==> config.mk <==
export PLATFORM = ihp-sg13g2
export DESIGN_NAME = uart_rx_flat
export DESIGN_NICKNAME = d
export VERILOG_FILES = /design/src/rtl/uart_rx_if.sv /design/src/rtl/uart_rx.sv /design/src/flat_wrapper.sv
export SDC_FILE = /design/constraint.sdc
export NUM_CORES = 1
export LEC_CHECK = 0
export ABC_AREA = 1
export BUFFER_PORTS_ARGS = -buffer_cell sg13g2_buf_2
export CAP_MARGIN = 20
export CORE_UTILIZATION = 40
export CTS_CLUSTER_DIAMETER = 150
export DETAILED_ROUTE_END_ITERATION = 10
export GPL_TIMING_DRIVEN = 0
export PLACE_DENSITY = 0.6
export SETUP_SLACK_MARGIN = 0.02
export SLEW_MARGIN = 40
export SYNTH_ARGS = -nofsm -noshare
export SYNTH_HDL_FRONTEND = slang
export SYNTH_SLANG_ARGS = --single-unit
==> constraint.sdc <==
create_clock -name clk -period 1 [get_ports clk]
set_input_delay 0.15 -clock clk [delete_from_list [all_inputs] [get_ports clk]]
set_output_delay 0.15 -clock clk [all_outputs]
set_load 0.01 [all_outputs]
==> src/rtl/uart_rx_if.sv <==
// Receive-side bundle of the UART receiver: serial line in, byte plus status out.
// Slave modport is the receiver itself; master modport is whoever drives the line
// and consumes the received byte.
interface uart_rx_if;
  logic       rx;
  logic [7:0] data_out;
  logic       rx_done;
  logic       parity_err;
  logic       frame_err;
  logic       busy;

  modport master (
    output rx,
    input  data_out, rx_done, parity_err, frame_err, busy
  );

  modport slave (
    input  rx,
    output data_out, rx_done, parity_err, frame_err, busy
  );
endinterface

==> src/rtl/uart_rx.sv <==
// UART receiver for an 11-bit frame: start, 8 data bits MSB first, even parity, stop.
// Latency: rx_done rises 1+CLKS_PER_BIT/2+10*CLKS_PER_BIT edges after the first synchronizer flop sees the start bit.
// No backpressure: each completed frame overwrites data_out and flags and pulses rx_done for one cycle.
module uart_rx #(
  parameter int CLKS_PER_BIT = 8
) (
  input logic      clk,
  input logic      rst,
  uart_rx_if.slave bus
);

  localparam int CW = $clog2(CLKS_PER_BIT);
  localparam logic [CW-1:0] HALF_M1 = CW'(CLKS_PER_BIT / 2 - 1);
  localparam logic [CW-1:0] FULL_M1 = CW'(CLKS_PER_BIT - 1);

  localparam logic [2:0] S_IDLE   = 3'd0;
  localparam logic [2:0] S_START  = 3'd1;
  localparam logic [2:0] S_DATA   = 3'd2;
  localparam logic [2:0] S_PARITY = 3'd3;
  localparam logic [2:0] S_STOP   = 3'd4;

  logic          sync1_q, sync2_q;
  logic          rx_s;
  logic [2:0]    state_q, state_d;
  logic [CW-1:0] cnt_q, cnt_d;
  logic [2:0]    bit_idx_q, bit_idx_d;
  logic [7:0]    shreg_q, shreg_d;
  logic          par_q, par_d;
  logic [7:0]    data_q, data_d;
  logic          perr_q, perr_d;
  logic          ferr_q, ferr_d;
  logic          done_q, done_d;

  assign rx_s = sync2_q;

  // Two-flop synchronizer for the asynchronous serial line; resets to the idle level.
  always_ff @(posedge clk or negedge rst) begin
    if (!rst) begin
      sync1_q <= 1'b1;
      sync2_q <= 1'b1;
    end else begin
      sync1_q <= bus.rx;
      sync2_q <= sync1_q;
    end
  end

  // Frame FSM next-state: bit timing, mid-bit sampling and result capture.
  always_comb begin
    state_d   = state_q;
    cnt_d     = cnt_q;
    bit_idx_d = bit_idx_q;
    shreg_d   = shreg_q;
    par_d     = par_q;
    data_d    = data_q;
    perr_d    = perr_q;
    ferr_d    = ferr_q;
    done_d    = 1'b0;
    case (state_q)
      S_IDLE: begin
        if (!rx_s) begin
          state_d = S_START;
          // The cycle that detects the falling edge already belongs to the start
          // bit, so counting starts at 1 to land the check CLKS_PER_BIT/2 cycles
          // after detection, in the middle of the bit.
          cnt_d   = CW'(1);
        end
      end
      S_START: begin
        if (cnt_q == HALF_M1) begin
          cnt_d     = '0;
          bit_idx_d = 3'd0;
          // A line back high at mid start bit is a glitch: drop it silently.
          state_d   = rx_s ? S_IDLE : S_DATA;
        end else begin
          cnt_d = cnt_q + CW'(1);
        end
      end
      S_DATA: begin
        if (cnt_q == FULL_M1) begin
          cnt_d     = '0;
          shreg_d   = {shreg_q[6:0], rx_s};
          bit_idx_d = bit_idx_q + 3'd1;
          if (bit_idx_q == 3'd7) begin
            state_d = S_PARITY;
          end
        end else begin
          cnt_d = cnt_q + CW'(1);
        end
      end
      S_PARITY: begin
        if (cnt_q == FULL_M1) begin
          cnt_d   = '0;
          par_d   = rx_s;
          state_d = S_STOP;
        end else begin
          cnt_d = cnt_q + CW'(1);
        end
      end
      S_STOP: begin
        if (cnt_q == FULL_M1) begin
          cnt_d   = '0;
          // The byte is delivered even when a flag is raised; the flags only
          // qualify this frame and are rewritten on the next one.
          data_d  = shreg_q;
          perr_d  = ^{shreg_q, par_q};
          ferr_d  = ~rx_s;
          done_d  = 1'b1;
          // Returning to IDLE at mid stop bit leaves half a bit of margin to
          // catch an immediately following start bit.
          state_d = S_IDLE;
        end else begin
          cnt_d = cnt_q + CW'(1);
        end
      end
      default: begin
        state_d = S_IDLE;
        cnt_d   = '0;
      end
    endcase
  end

  // Frame FSM state, counters and output registers.
  always_ff @(posedge clk or negedge rst) begin
    if (!rst) begin
      state_q   <= S_IDLE;
      cnt_q     <= '0;
      bit_idx_q <= 3'd0;
      shreg_q   <= 8'h00;
      par_q     <= 1'b0;
      data_q    <= 8'h00;
      perr_q    <= 1'b0;
      ferr_q    <= 1'b0;
      done_q    <= 1'b0;
    end else begin
      state_q   <= state_d;
      cnt_q     <= cnt_d;
      bit_idx_q <= bit_idx_d;
      shreg_q   <= shreg_d;
      par_q     <= par_d;
      data_q    <= data_d;
      perr_q    <= perr_d;
      ferr_q    <= ferr_d;
      done_q    <= done_d;
    end
  end

  assign bus.data_out   = data_q;
  assign bus.rx_done    = done_q;
  assign bus.parity_err = perr_q;
  assign bus.frame_err  = ferr_q;
  assign bus.busy       = (state_q != S_IDLE);

endmodule

==> src/flat_wrapper.sv <==
// flat-port wrapper written by rule: the top's interface ports become plain ports
module uart_rx_flat 
#(
  parameter int CLKS_PER_BIT = 8
)
  (clk, rst, bus_rx, bus_data_out, bus_rx_done, bus_parity_err, bus_frame_err, bus_busy);
  uart_rx_if bus_i ();
  input logic clk;
  input logic rst;
  input wire logic [$bits(bus_i.rx)-1:0] bus_rx;
  output wire logic [$bits(bus_i.data_out)-1:0] bus_data_out;
  output wire logic [$bits(bus_i.rx_done)-1:0] bus_rx_done;
  output wire logic [$bits(bus_i.parity_err)-1:0] bus_parity_err;
  output wire logic [$bits(bus_i.frame_err)-1:0] bus_frame_err;
  output wire logic [$bits(bus_i.busy)-1:0] bus_busy;
  assign bus_i.rx = bus_rx;
  assign bus_data_out = bus_i.data_out;
  assign bus_rx_done = bus_i.rx_done;
  assign bus_parity_err = bus_i.parity_err;
  assign bus_frame_err = bus_i.frame_err;
  assign bus_busy = bus_i.busy;
  uart_rx #(.CLKS_PER_BIT(CLKS_PER_BIT)) u_core (.clk(clk), .rst(rst), .bus(bus_i));
endmodule
==> results by group, run 1 <==
Worst setup path
  • Worst setup SP type: register
  • Worst path top cell family by delay: buffers and inverters
  • Worst endpoint required time: 1.10 ns
  • CP max FO: 4
  • Worst path slowest cell: dfrbpq_2
  • Worst path most repeated cell: nor2_2
  • Worst path bufs/invs: 5
  • Crit path cell chain: nor2_2 > inv_2 > nor2_2 > inv_2 > nor2_2 > buf_8 > buf_16 > o21ai_1 > inv_1 > o21ai_1
  • Setup crit end kind: register
  • WS Path Type: register to register
  • Worst path arrival time: 1.10 ns
  • Crit-path max cell delay: 0.21 ns

Power and ir drop
  • VDD IR max: 0.00654 V
  • Power, Total: 3.48 mW
  • Switching part of the total: 24.3%
  • P_leak: 193 nW
  • Seq pwr share: 58.4%
  • Clock power frac: 18.0%
  • NetSw: 844 uW
  • Power Density: 1050 nW/um^2
  • Internal: 2.63 mW
  • Combinational share of power: 23.7%

Cells and area
  • N_diodes: 0
  • Share of layout cells above drive strength 1: 31.5%
  • Layout area overhead: 27.2%
  • Final net count: 220

CTS
  • CTS tree: built
  • Clock latency on the worst-skew pair: 0.22 ns
  • CTS H-tree lvls: 3
  • Clk slew on worst S/H paths: 0.04 ns
  • Num CTS Buffers: 9
  • Clock sinks: 31
  • CTS Hold Bufs: 0
  • Root Buffer: buf_4
  • Maximum root-to-sink buffer count: 2

Routing
  • Detail Route Antenna Nets: 0
  • DR pass1 iterations: 4
  • Post-Route WL: 4.39 mm
  • Detailed-route DRC error count: 0
  • Drt wl/cell: 20.3 microns
  • Initial DRC Count: 54
  • DR vias: 1170
  • Routed vias/inst: 5.42

Place
  • Hpwl dp: 2.96 mm
  • Port bufs: 14
  • Place WS: -0.332 ns
  • Routability congestion estimate: 0.459

Global route
  • Global route overflow: 0
  • Antenna violations before repair: 0
  • First-pass GRT wire length: 7.11 mm
  • GRT Total Usage: 4.78%
  • Pin count of the biggest net entering global routing: 9
  • Number of global-route vias before repair: 1250

Job
  • Maxcap violations: 0

Timing
  • Final hold slack: 0.0385 ns
  • Worst slew pin tran: 0.251 ns
  • Setup WS post-layout: -0.00285 ns
  • Max frequency: 997 MHz
  • Worst Skew: 0.00279 ns
  • Max transition margin: 90.0%
  • Fin. max-slew vios: 0
  • Period utilization: 100%
  • Hold Vio Cnt, Final: 0
  • RSZ-0062 raised after global routing: true
  • Period minus WS final: 1.00 ns
  • Setup violators final: 1
  • Max-fanout violation count: 0

Synth
  • Ranking of synthesized cells by area: dfrbpq_1 (59%), nand2_1 (9.5%), o21ai_1 (7.7%)
  • Top cell type's share of synthesized area: 58.5%
  • Mapped Cells: 159
  • Synth Warn #: 1
  • Top-count cell post-synth: nand2_1
  • Syn Std Cell Area: 2590 sq um
  • Top_reg_cell synth: dfrbpq_1
  • Syn Nets: 162
  • Most common library cells after synthesis: nand2_1 (34), dfrbpq_1 (31), inv_1 (24)
  • Top cell type by total area after synthesis: dfrbpq_1
  • #FFs+latches synth: 31
  • Register area share after synthesis: 58.5%
  • Library cells used by synthesis: 20
  • Syn avg cell area: 16.3 sq um

Floorplanning
  • Tap cells: 0
  • Die Y: 116 microns
  • Core ar.: 6060 sq um
  • IO Count: 15
  • Initial Utilization: 42.8%
  • FP Rows: 20
  • Full die area: 13300 sq um
  • Width of the die: 116 microns

Run status
  • Failing checks: negative setup slack
  • Run status: finished, violations left

Min path
  • Hold Crit Class: input pin to register
metal layers:
metal	share of wire, %	GRT usage, %	routed length [microns]	vias to the layer above
Metal3	44	7.94	1930	6
Metal1	-	-	-	638
Metal2	56	11.6	2450	526
Metal4	0.27	0	12	0
Metal5	0	0	0	-
repair_timing:
| item | in CTS | in global routing |
|---|---|---|
| setup buffers | 14 | 12 |
| setup endpoints to repair | 23 | 21 |
| resized for setup | 20 | 15 |
| pin swaps | 8 | 11 |
| hold endpoints to repair | 0 | 0 |
logic make-up after synthesis:
group / Yosys count / share of synthesized area [%]
AO/OA/AOI/OAI: 30 / 11.0
XOR/XNOR: 4 / 2.24
buffers and inverters: 31 / 7.69
AND/OR/NAND/NOR: 62 / 19.8
multiplexers: 1 / 0.699
flip-flops: 31 / 58.5
cell usage in the layout, fill, tap and decap left out:
cell type	netlist	final
xor2_1	1	1
inv_8	0	1
o21ai_1	22	22
nand2_2	5	6
nand3_1	6	6
nand2_1	34	33
dfrbpq_2	0	5
nor3_2	0	1
a22oi_1	2	2
nor2_2	6	10
buf_1	0	21
inv_2	5	6
nand4_1	2	2
buf_4	0	12
xnor2_1	3	3
buf_2	1	19
buf_16	0	2
mux2_1	1	1
a21oi_1	4	4
nor2_1	6	2
a21oi_2	2	2
buf_8	1	4
nand2b_1	2	2
inv_1	24	23
dfrbpq_1	31	26
final timing paths:
path                                         from             endpoint  slack, ns  cells past startpoint
worst min register to register     u_core.sync1_q          u_core.rx_s       0.19                      0
worst min-delay path                       bus_rx       u_core.sync1_q       0.04                      2
min in group asynchronous                     rst    u_core.shreg_q[5]       0.11                      1
worst max-delay path            u_core.state_q[2]  u_core.bit_idx_q[2]     -0.003                     10
worst max register to register  u_core.state_q[2]  u_core.bit_idx_q[2]     -0.003                     10
max in group asynchronous                     rst    u_core.shreg_q[6]       0.29                      3
state kept, by name, indices dropped and copies added, names as in the netlist:
register / cells
u_core.state_q: 3
u_core.cnt_q: 3
u_core.rx_s: 1
u_core.sync1_q: 1
u_core.bus.data_out: 8
u_core.bus.rx_done: 1
u_core.bit_idx_q: 3
u_core.bus.parity_err: 1
u_core.shreg_q: 8
u_core.bus.frame_err: 1
u_core.par_q: 1
layout make-up:
cell class / instances / area (sq um)
fillers: 337 / 2760
flip-flops and latches: 31 / 1530
multi-input cells: 97 / 902
repair buffers: 47 / 515
inverters: 29 / 181
clock buffers: 9 / 131
plain buffers: 2 / 38.1
clock inverters: 1 / 5.44
power by group through the flow:
stage | combinational, mW | clock, mW | sequential [mW]
floorplan | 0.457 | 0 | 2.01
global placement | 0.562 | 0 | 2.03
detailed placement | 0.580 | 0 | 2.04
CTS | 0.715 | 0.630 | 2.02
global route | 0.908 | 0.678 | 2.05
finish | 0.823 | 0.624 | 2.03
through the flow:
step	cells	area [sq um]	utilization (%)	TNS [ns]
6_report	216	3300	54.5	-0.00285
5_1_grt	216	3300	54.5	-0.704
4_1_cts	205	3130	51.6	0
3_5_place_dp	181	2780	45.9	-3.71
3_3_place_gp	173	2720	44.9	-0.180
2_1_floorplan	159	2590	-	0
worst register-to-register path: cells and delay by family, from the launching register on:
kind,cells,stage delay (ns)
buffers and inverters,5,0.34
AND/OR/NAND/NOR,3,0.23
flip-flops,1,0.21
AO/OA/AOI/OAI,2,0.11
Note: power is estimated with default switching activity, not from simulation.
==> run 2: changes to the inputs <==
--- a/config.mk
+++ b/config.mk
@@ -8,12 +8,12 @@
 export ABC_AREA = 1
 export BUFFER_PORTS_ARGS = -buffer_cell sg13g2_buf_2
 export CAP_MARGIN = 20
-export CORE_UTILIZATION = 40
+export CORE_UTILIZATION = 30
 export CTS_CLUSTER_DIAMETER = 150
 export DETAILED_ROUTE_END_ITERATION = 10
 export GPL_TIMING_DRIVEN = 0
-export PLACE_DENSITY = 0.6
-export SETUP_SLACK_MARGIN = 0.02
+export PLACE_DENSITY = 0.48
+export SETUP_SLACK_MARGIN = 0.4
 export SLEW_MARGIN = 40
 export SYNTH_ARGS = -nofsm -noshare
 export SYNTH_HDL_FRONTEND = slang
==> run 2 against run 1 <==
The run still ends with negative setup slack unresolved. Worst setup slack got worse by 0.0035 ns. Final area increased by 14%. Register-to-register slack about the same. Via count increased by 11%. Clock skew increased by 0.0035 ns. Sequential power about the same. Maximum frequency decreased by 0.34%. Hold slack got worse by 0.0080 ns. Core utilization decreased by 9.8 points. Critical path type unchanged. Largest power group unchanged. Highest routed layer unchanged.
==> results by group, run 2 (synthesized netlist as in run 1, its figures left out) <==
Routing
  • Drt wl/cell: 20.6 microns (+1.2%)
  • Detail Route Antenna Nets: 0 (unchanged)
  • DR vias: 1299 (+11%)
  • DR pass1 iterations: 4 (unchanged)
  • Metal3 routed WL: 1.98 mm (+2.8%)
  • Initial DRC Count: 53 (-1.9%)
  • Post-Route WL: 5.11 mm (+16%)
  • Detailed-route DRC error count: 0 (unchanged)
  • Metal2 WL: 2.99 mm (+22%)
  • Metal4 WL post-DR: 136 microns (+1000%)
  • Routed vias/inst: 5.24 (-3.3%)

Power and ir drop
  • Internal: 2.76 mW (+4.9%)
  • Power Density: 981 nW/um^2 (-6.8%)
  • VDD IR max: 0.00656 V (+0.24%)
  • P_leak: 315 nW (+63%)
  • Power, Total: 3.68 mW (+6.0%)
  • Clock power frac: 19.5% (+1.5 points)
  • NetSw: 921 uW (+9.2%)
  • Switching part of the total: 25.0% (+0.74 points)
  • Combinational share of power: 25.5% (+1.8 points)
  • Seq pwr share: 55.0% (-3.4 points)

Timing
  • Worst slew pin tran: 0.228 ns (-0.0226 ns)
  • Setup violators final: 1 (unchanged)
  • RSZ-0062 raised after global routing: true
  • Setup tns final: -0.00631 ns (-0.00346 ns)
  • Max transition margin: 90.9% (+0.90 points)
  • Max frequency: 994 MHz (-0.34%)
  • Worst Skew: 0.00633 ns (+0.00354 ns)
  • Period minus WS final: 1.01 ns (+0.00346 ns)
  • Setup WS post-layout: -0.00631 ns (-0.00346 ns)
  • Final hold slack: 0.0304 ns (-0.00805 ns)
  • Hold Vio Cnt, Final: 0 (unchanged)
  • Max-fanout violation count: 0 (unchanged)
  • Fin. max-slew vios: 0 (unchanged)
  • Period utilization: 101% (+0.35 points)

Worst setup path
  • RR Endpoint: u_core.state_q[0]
  • Worst r2r path cells: 10 (unchanged)
  • Worst path arrival time: 1.10 ns (about the same)
  • R2r startpoint: u_core.state_q[2]
  • Setup crit end kind: register
  • Worst path top cell family by delay: simple AND/OR/NAND/NOR gates
  • Worst setup SP type: register
  • R2r setup slk: -0.006 ns (about the same)
  • Worst endpoint required time: 1.09 ns (about the same)
  • WS Path Type: register to register
  • Crit path depth: 10 (unchanged)
  • CP max FO: 5 (+1)
  • Crit path cell chain: nor2_2 > buf_1 > buf_1 > nand2_2 > nor2_2 > a21oi_2 > nand3_1 > buf_4 > nand2_1 > o21ai_1
  • Worst path bufs/invs: 3 (-2)
  • Crit-path max cell delay: 0.21 ns (about the same)
  • Worst path slowest cell: dfrbpq_2

CTS
  • Maximum root-to-sink buffer count: 2 (unchanged)
  • Num CTS Buffers: 9 (unchanged)
  • CTS H-tree lvls: 3 (unchanged)
  • Clock sinks: 31 (unchanged)
  • Root Buffer: buf_4
  • Clock latency on the worst-skew pair: 0.22 ns (about the same)
  • Clk slew on worst S/H paths: 0.04 ns (about the same)
  • CTS tree: built

Place
  • Place WS: -0.330 ns (+0.00183 ns)
  • Hpwl dp: 3.01 mm (+1.5%)
  • Routability congestion estimate: 0.452 (-1.5%)
  • Placed Area: 2830 sq um (+1.7%)
  • Port bufs: 14 (unchanged)

Global route
  • Antenna violations before repair: 0 (unchanged)
  • Pin count of the biggest net entering global routing: 9 (unchanged)
  • GRT Total Usage: 4.59% (-0.19 points)
  • Global route overflow: 0 (unchanged)
  • First-pass GRT wire length: 7.94 mm (+12%)
  • Number of global-route vias before repair: 1293 (+3.4%)

Cells and area
  • Layout area overhead: 44.7%
  • Final Instance Area: 3750 sq um (+14%)
  • Most frequent standard cell in the layout excluding fill and tap cells: buf_1
  • Area occupied by registers: 1530 sq um (+0.24%)
  • Share of layout cells above drive strength 1: 33.1% (+1.6 points)
  • Most frequent cells in the layout: buf_1 (49), nand2_1 (30), dfrbpq_1 (24)
  • N_diodes: 0 (unchanged)
  • Fillers: 523 (+55%)
  • Final net count: 246 (+12%)
  • Multi-input gate area: 924 sq um (+2.4%)

Run status
  • Failing checks: negative setup slack
  • Run status: finished, violations left

Min path
  • Worst hold stages: 2 (unchanged)
  • Hold Path Origin: bus_rx
  • Hold EP: u_core.sync1_q
  • Hold Crit Class: input pin to register

Job
  • Maxcap violations: 0 (unchanged)

Floorplanning
  • Die Y: 128 microns (+11%)
  • Tap cells: 0 (unchanged)
  • Full die area: 16400 sq um (+23%)
  • Core ar.: 8400 sq um (+39%)
  • FP Rows: 24 (+20%)
  • IO Count: 15 (unchanged)
  • Initial Utilization: 30.9% (-12 points)
  • Width of the die: 128 microns (+11%)
## run 2: cell types whose count changed in the layout (fill, tap and decap cells not counted), sizes merged
cell  delta
buf     +32
## run 2: worst max-delay path by stage
| stage | startpoint | slack (ns) | end |
|---|---|---|---|
| after floorplan | u_core.state_q[0] | 0.12 | u_core.bit_idx_q[1] |
| after detailed placement | u_core.cnt_q[1] | -0.33 | u_core.shreg_q[6] |
| after global placement | u_core.cnt_q[1] | -0.03 | u_core.bit_idx_q[2] |
| after global routing | u_core.state_q[0] | -0.08 | u_core.state_q[0] |
| final | u_core.state_q[2] | -0.006 | u_core.state_q[0] |
| after CTS | u_core.cnt_q[0] | 0.04 | u_core.state_q[1] |
## run 2: per-layer routing
layer	part of all wire (%)	global-route usage [%]
Metal2	58	12.6
Metal3	39	6.51
Metal4	2.7	0
Metal5	0	0
## run 2: power groups by stage
stage | clock [mW] | sequential (mW) | combinational [mW]
global route | 0.803 | 2.04 | 1.05
CTS | 0.730 | 2.02 | 0.829
floorplan | 0 | 2.02 | 0.470
detailed placement | 0 | 2.04 | 0.594
finish | 0.717 | 2.03 | 0.939
global placement | 0 | 2.04 | 0.582
## run 2: cell type report
cell class | count | area share [%]
timing repair buffer | 73 | 22.2
sequential | 31 | 40.8
buffer | 2 | 2.42
inverter | 29 | 5.17
clock buffer | 15 | 4.64
multi-input combinational | 97 | 24.6
clock inverter | 1 | 0.145
## run 2: what timing repair did
action                     CTS  global route
pin swaps                   15            12
resized for setup           41            11
cloned                       0             0
setup endpoints to repair   49            49
setup buffers               40             9
hold buffers                 0             0
## run 2: per-stage QoR
stage	util [%]	instances
CTS	43.0	239
finish	44.7	248
detailed placement	33.6	183
floorplan	-	159
global placement	32.8	173
global route	44.7	248
==> run 3: changes to the inputs <==
==> constraint.sdc (replaced) <==
create_clock -name clk -period 1 [get_ports clk]
set_input_delay 0.05 -clock clk [delete_from_list [all_inputs] [get_ports clk]]
set_output_delay 0.05 -clock clk [all_outputs]
set_load 0.01 [all_outputs]
==> run 3 against run 2 <==
The flow still finishes with violations (negative setup slack). Clock power shrank 0.8%. Clock-buffer cell count is the same. Non-clock buffer count is 6 lower. Sequential power about the same. Final area decreased by 2.0%. Core utilization decreased by 0.91 points. Combinational power up 12%. Routed wire length down 1.1%. Clock skew barely moved. Global-route usage fell by 0.10 points. Hold slack better by 0.16 ns. Cell count fell by 2.4%.
==> results by group, run 3 (synthesized netlist as in run 1, its figures left out) <==
Power and ir drop
  • Combinational share of power: 27.8% (+2.3 points)
  • Switching part of the total: 24.8% (-0.17 points)
  • Seq pwr share: 53.5% (-1.5 points)
  • VDD IR max: 0.0122 V (+85%)
  • NetSw: 942 uW (+2.2%)
  • Power Density: 1030 nW/um^2 (+5.1%)
  • Clock power frac: 18.8% (-0.7 points)
  • Internal: 2.85 mW (+3.2%)
  • P_leak: 318 nW (+1.1%)

Min path
  • Hold Crit Class: register to register

Worst setup path
  • WS Path Type: register to register
  • Worst endpoint required time: 1.10 ns (about the same)
  • CP max FO: 4 (-1)
  • Worst path arrival time: 1.10 ns (about the same)
  • Worst setup SP type: register
  • RR Endpoint: u_core.bus.data_out[4]
  • R2r startpoint: u_core.state_q[0]
  • Setup crit end kind: register
  • Worst r2r path cells: 10 (unchanged)
  • Worst setup startpoint: u_core.state_q[0]
  • R2r setup slk: -0.0001 ns (about the same)
  • Setup crit end: u_core.bus.data_out[4]

Routing
  • Initial DRC Count: 73 (+38%)
  • Routed vias/inst: 5.29 (+1.1%)
  • Detailed-route DRC error count: 0 (unchanged)
  • Detail Route Antenna Nets: 0 (unchanged)
  • Drt wl/cell: 20.9 microns (+1.4%)
  • DR vias: 1281 (-1.4%)
  • DR pass1 iterations: 4 (unchanged)
  • Post-Route WL: 5.05 mm (-1.1%)

Job
  • Maxcap violations: 0 (unchanged)

Timing
  • Worst Skew: 0.00648 ns (+0.000158 ns)
  • Worst slew pin tran: 0.236 ns (+0.00763 ns)
  • Setup tns final: -0.000100 ns (+0.00621 ns)
  • Max transition margin: 90.6% (-0.30 points)
  • Period minus WS final: 1.00 ns (-0.00621 ns)
  • Max-fanout violation count: 0 (unchanged)
  • Max frequency: 1000 MHz (+0.62%)
  • Final hold slack: 0.194 ns (+0.164 ns)
  • Period utilization: 100% (-0.62 points)
  • Setup WS post-layout: -0.000100 ns (+0.00621 ns)
  • Fin. max-slew vios: 0 (unchanged)
  • Hold Vio Cnt, Final: 0 (unchanged)
  • Setup violators final: 1 (unchanged)
  • RSZ-0062 raised after global routing: true

CTS
  • Clock latency on the worst-skew pair: 0.22 ns (about the same)
  • Clk slew on worst S/H paths: 0.04 ns (about the same)
  • CTS tree: built
  • Clock sinks: 31 (unchanged)
  • CTS H-tree lvls: 3 (unchanged)
  • Maximum root-to-sink buffer count: 2 (unchanged)
  • Root Buffer: buf_4
  • Num CTS Buffers: 9 (unchanged)

Cells and area
  • Final core utilization: 43.8% (-0.91 points)
  • Share of layout cells above drive strength 1: 34.7% (+1.6 points)
  • Fillers: 520 (-0.57%)
  • Most frequent cells in the layout: buf_1 (40), nand2_1 (30), dfrbpq_1 (24)
  • Most frequent standard cell in the layout excluding fill and tap cells: buf_1
  • Final Instance Area: 3680 sq um (-2.0%)
  • Finished Layout Cells: 242 (-2.4%)
  • Final net count: 240 (-2.4%)
  • N_diodes: 0 (unchanged)
  • Layout area overhead: 41.7%

Run status
  • Failing checks: negative setup slack
  • Run status: finished, violations left

Global route
  • Number of global-route vias before repair: 1266 (-2.1%)
  • Pin count of the biggest net entering global routing: 9 (unchanged)
  • GRT Total Usage: 4.48% (-0.10 points)
  • Antenna violations before repair: 0 (unchanged)
  • Global route overflow: 0 (unchanged)
  • First-pass GRT wire length: 7.76 mm (-2.3%)

Place
  • Routability congestion estimate: 0.452 (unchanged)
  • Placed Area: 2830 sq um (unchanged)
  • Post-Place Cells: 183 (unchanged)
  • Port bufs: 14 (unchanged)
  • Hpwl dp: 3.01 mm (unchanged)

Floorplanning
  • FP Rows: 24 (unchanged)
  • Tap cells: 0 (unchanged)
  • Initial Utilization: 30.9% (unchanged)
  • Full die area: 16400 sq um (unchanged)
  • Core ar.: 8400 sq um (unchanged)
  • IO Count: 15 (unchanged)
  • Width of the die: 128 microns (unchanged)
  • Die Y: 128 microns (unchanged)
run 3: worst min-delay path by stage:
| stage | end | depth (start not counted) | slack [ns] | from |
|---|---|---|---|---|
| after floorplan | u_core.sync1_q | 1 | 0.10 | bus_rx |
| after global placement | u_core.sync1_q | 2 | 0.16 | bus_rx |
| after detailed placement | u_core.sync1_q | 2 | 0.16 | bus_rx |
| after CTS | u_core.rx_s | 0 | 0.19 | u_core.sync1_q |
| after global routing | u_core.rx_s | 0 | 0.20 | u_core.sync1_q |
| final | u_core.rx_s | 0 | 0.19 | u_core.sync1_q |
run 3: area by class of cell:
cell class,instances,area (sq um),area share [%]
timing repair buffer,67,769,20.9
buffer,2,90.7,2.47
clock inverter,1,5.44,0.148
multi-input combinational,97,924,25.1
sequential,31,1530,41.6
clock buffer,15,174,4.74
inverter,29,183,4.98
run 3: power by group through the flow:
stage | registers, mW | clock network [mW] | logic [mW]
after detailed placement | 2.04 | 0 | 0.594
after global routing | 2.04 | 0.792 | 1.16
after global placement | 2.04 | 0 | 0.582
final | 2.03 | 0.711 | 1.05
after floorplan | 2.02 | 0 | 0.470
after CTS | 2.02 | 0.730 | 0.828
run 3: what timing repair did:
action / 4_1_cts / 5_1_grt
pin swaps: 15 / 15
hold endpoints to repair: 1 / 0
gates resized for setup: 36 / 14
setup buffers: 30 / 12
hold buffers: 1 / 0
endpoints found under the setup margin: 30 / 40
run 3: critical path: stages, from the launching register on:
cell and delay, ns:
dfrbpq_2 0.20, buf_1 0.08, buf_2 0.08, nor3_2 0.08, nand2_2 0.08, buf_1 0.07
buf_1 0.06, buf_1 0.08, buf_8 0.08, nand2_2 0.03, o21ai_1 0.04
run 3: metal layers:
layer	global-route usage, %	up-vias	routed length (microns)
Metal5	0	-	0
Metal1	-	691	-
Metal3	6.58	16	2020
Metal4	0	0	97
Metal2	12.0	574	2930
run 3: per-stage QoR:
stage / power [mW] / setup slack [ns]
2_1_floorplan: 2.49 / 0.116
3_3_place_gp: 2.62 / -0.0259
3_5_place_dp: 2.64 / -0.330
4_1_cts: 3.58 / 0.0361
5_1_grt: 4.00 / -0.0844
6_report: 3.79 / -0.000100
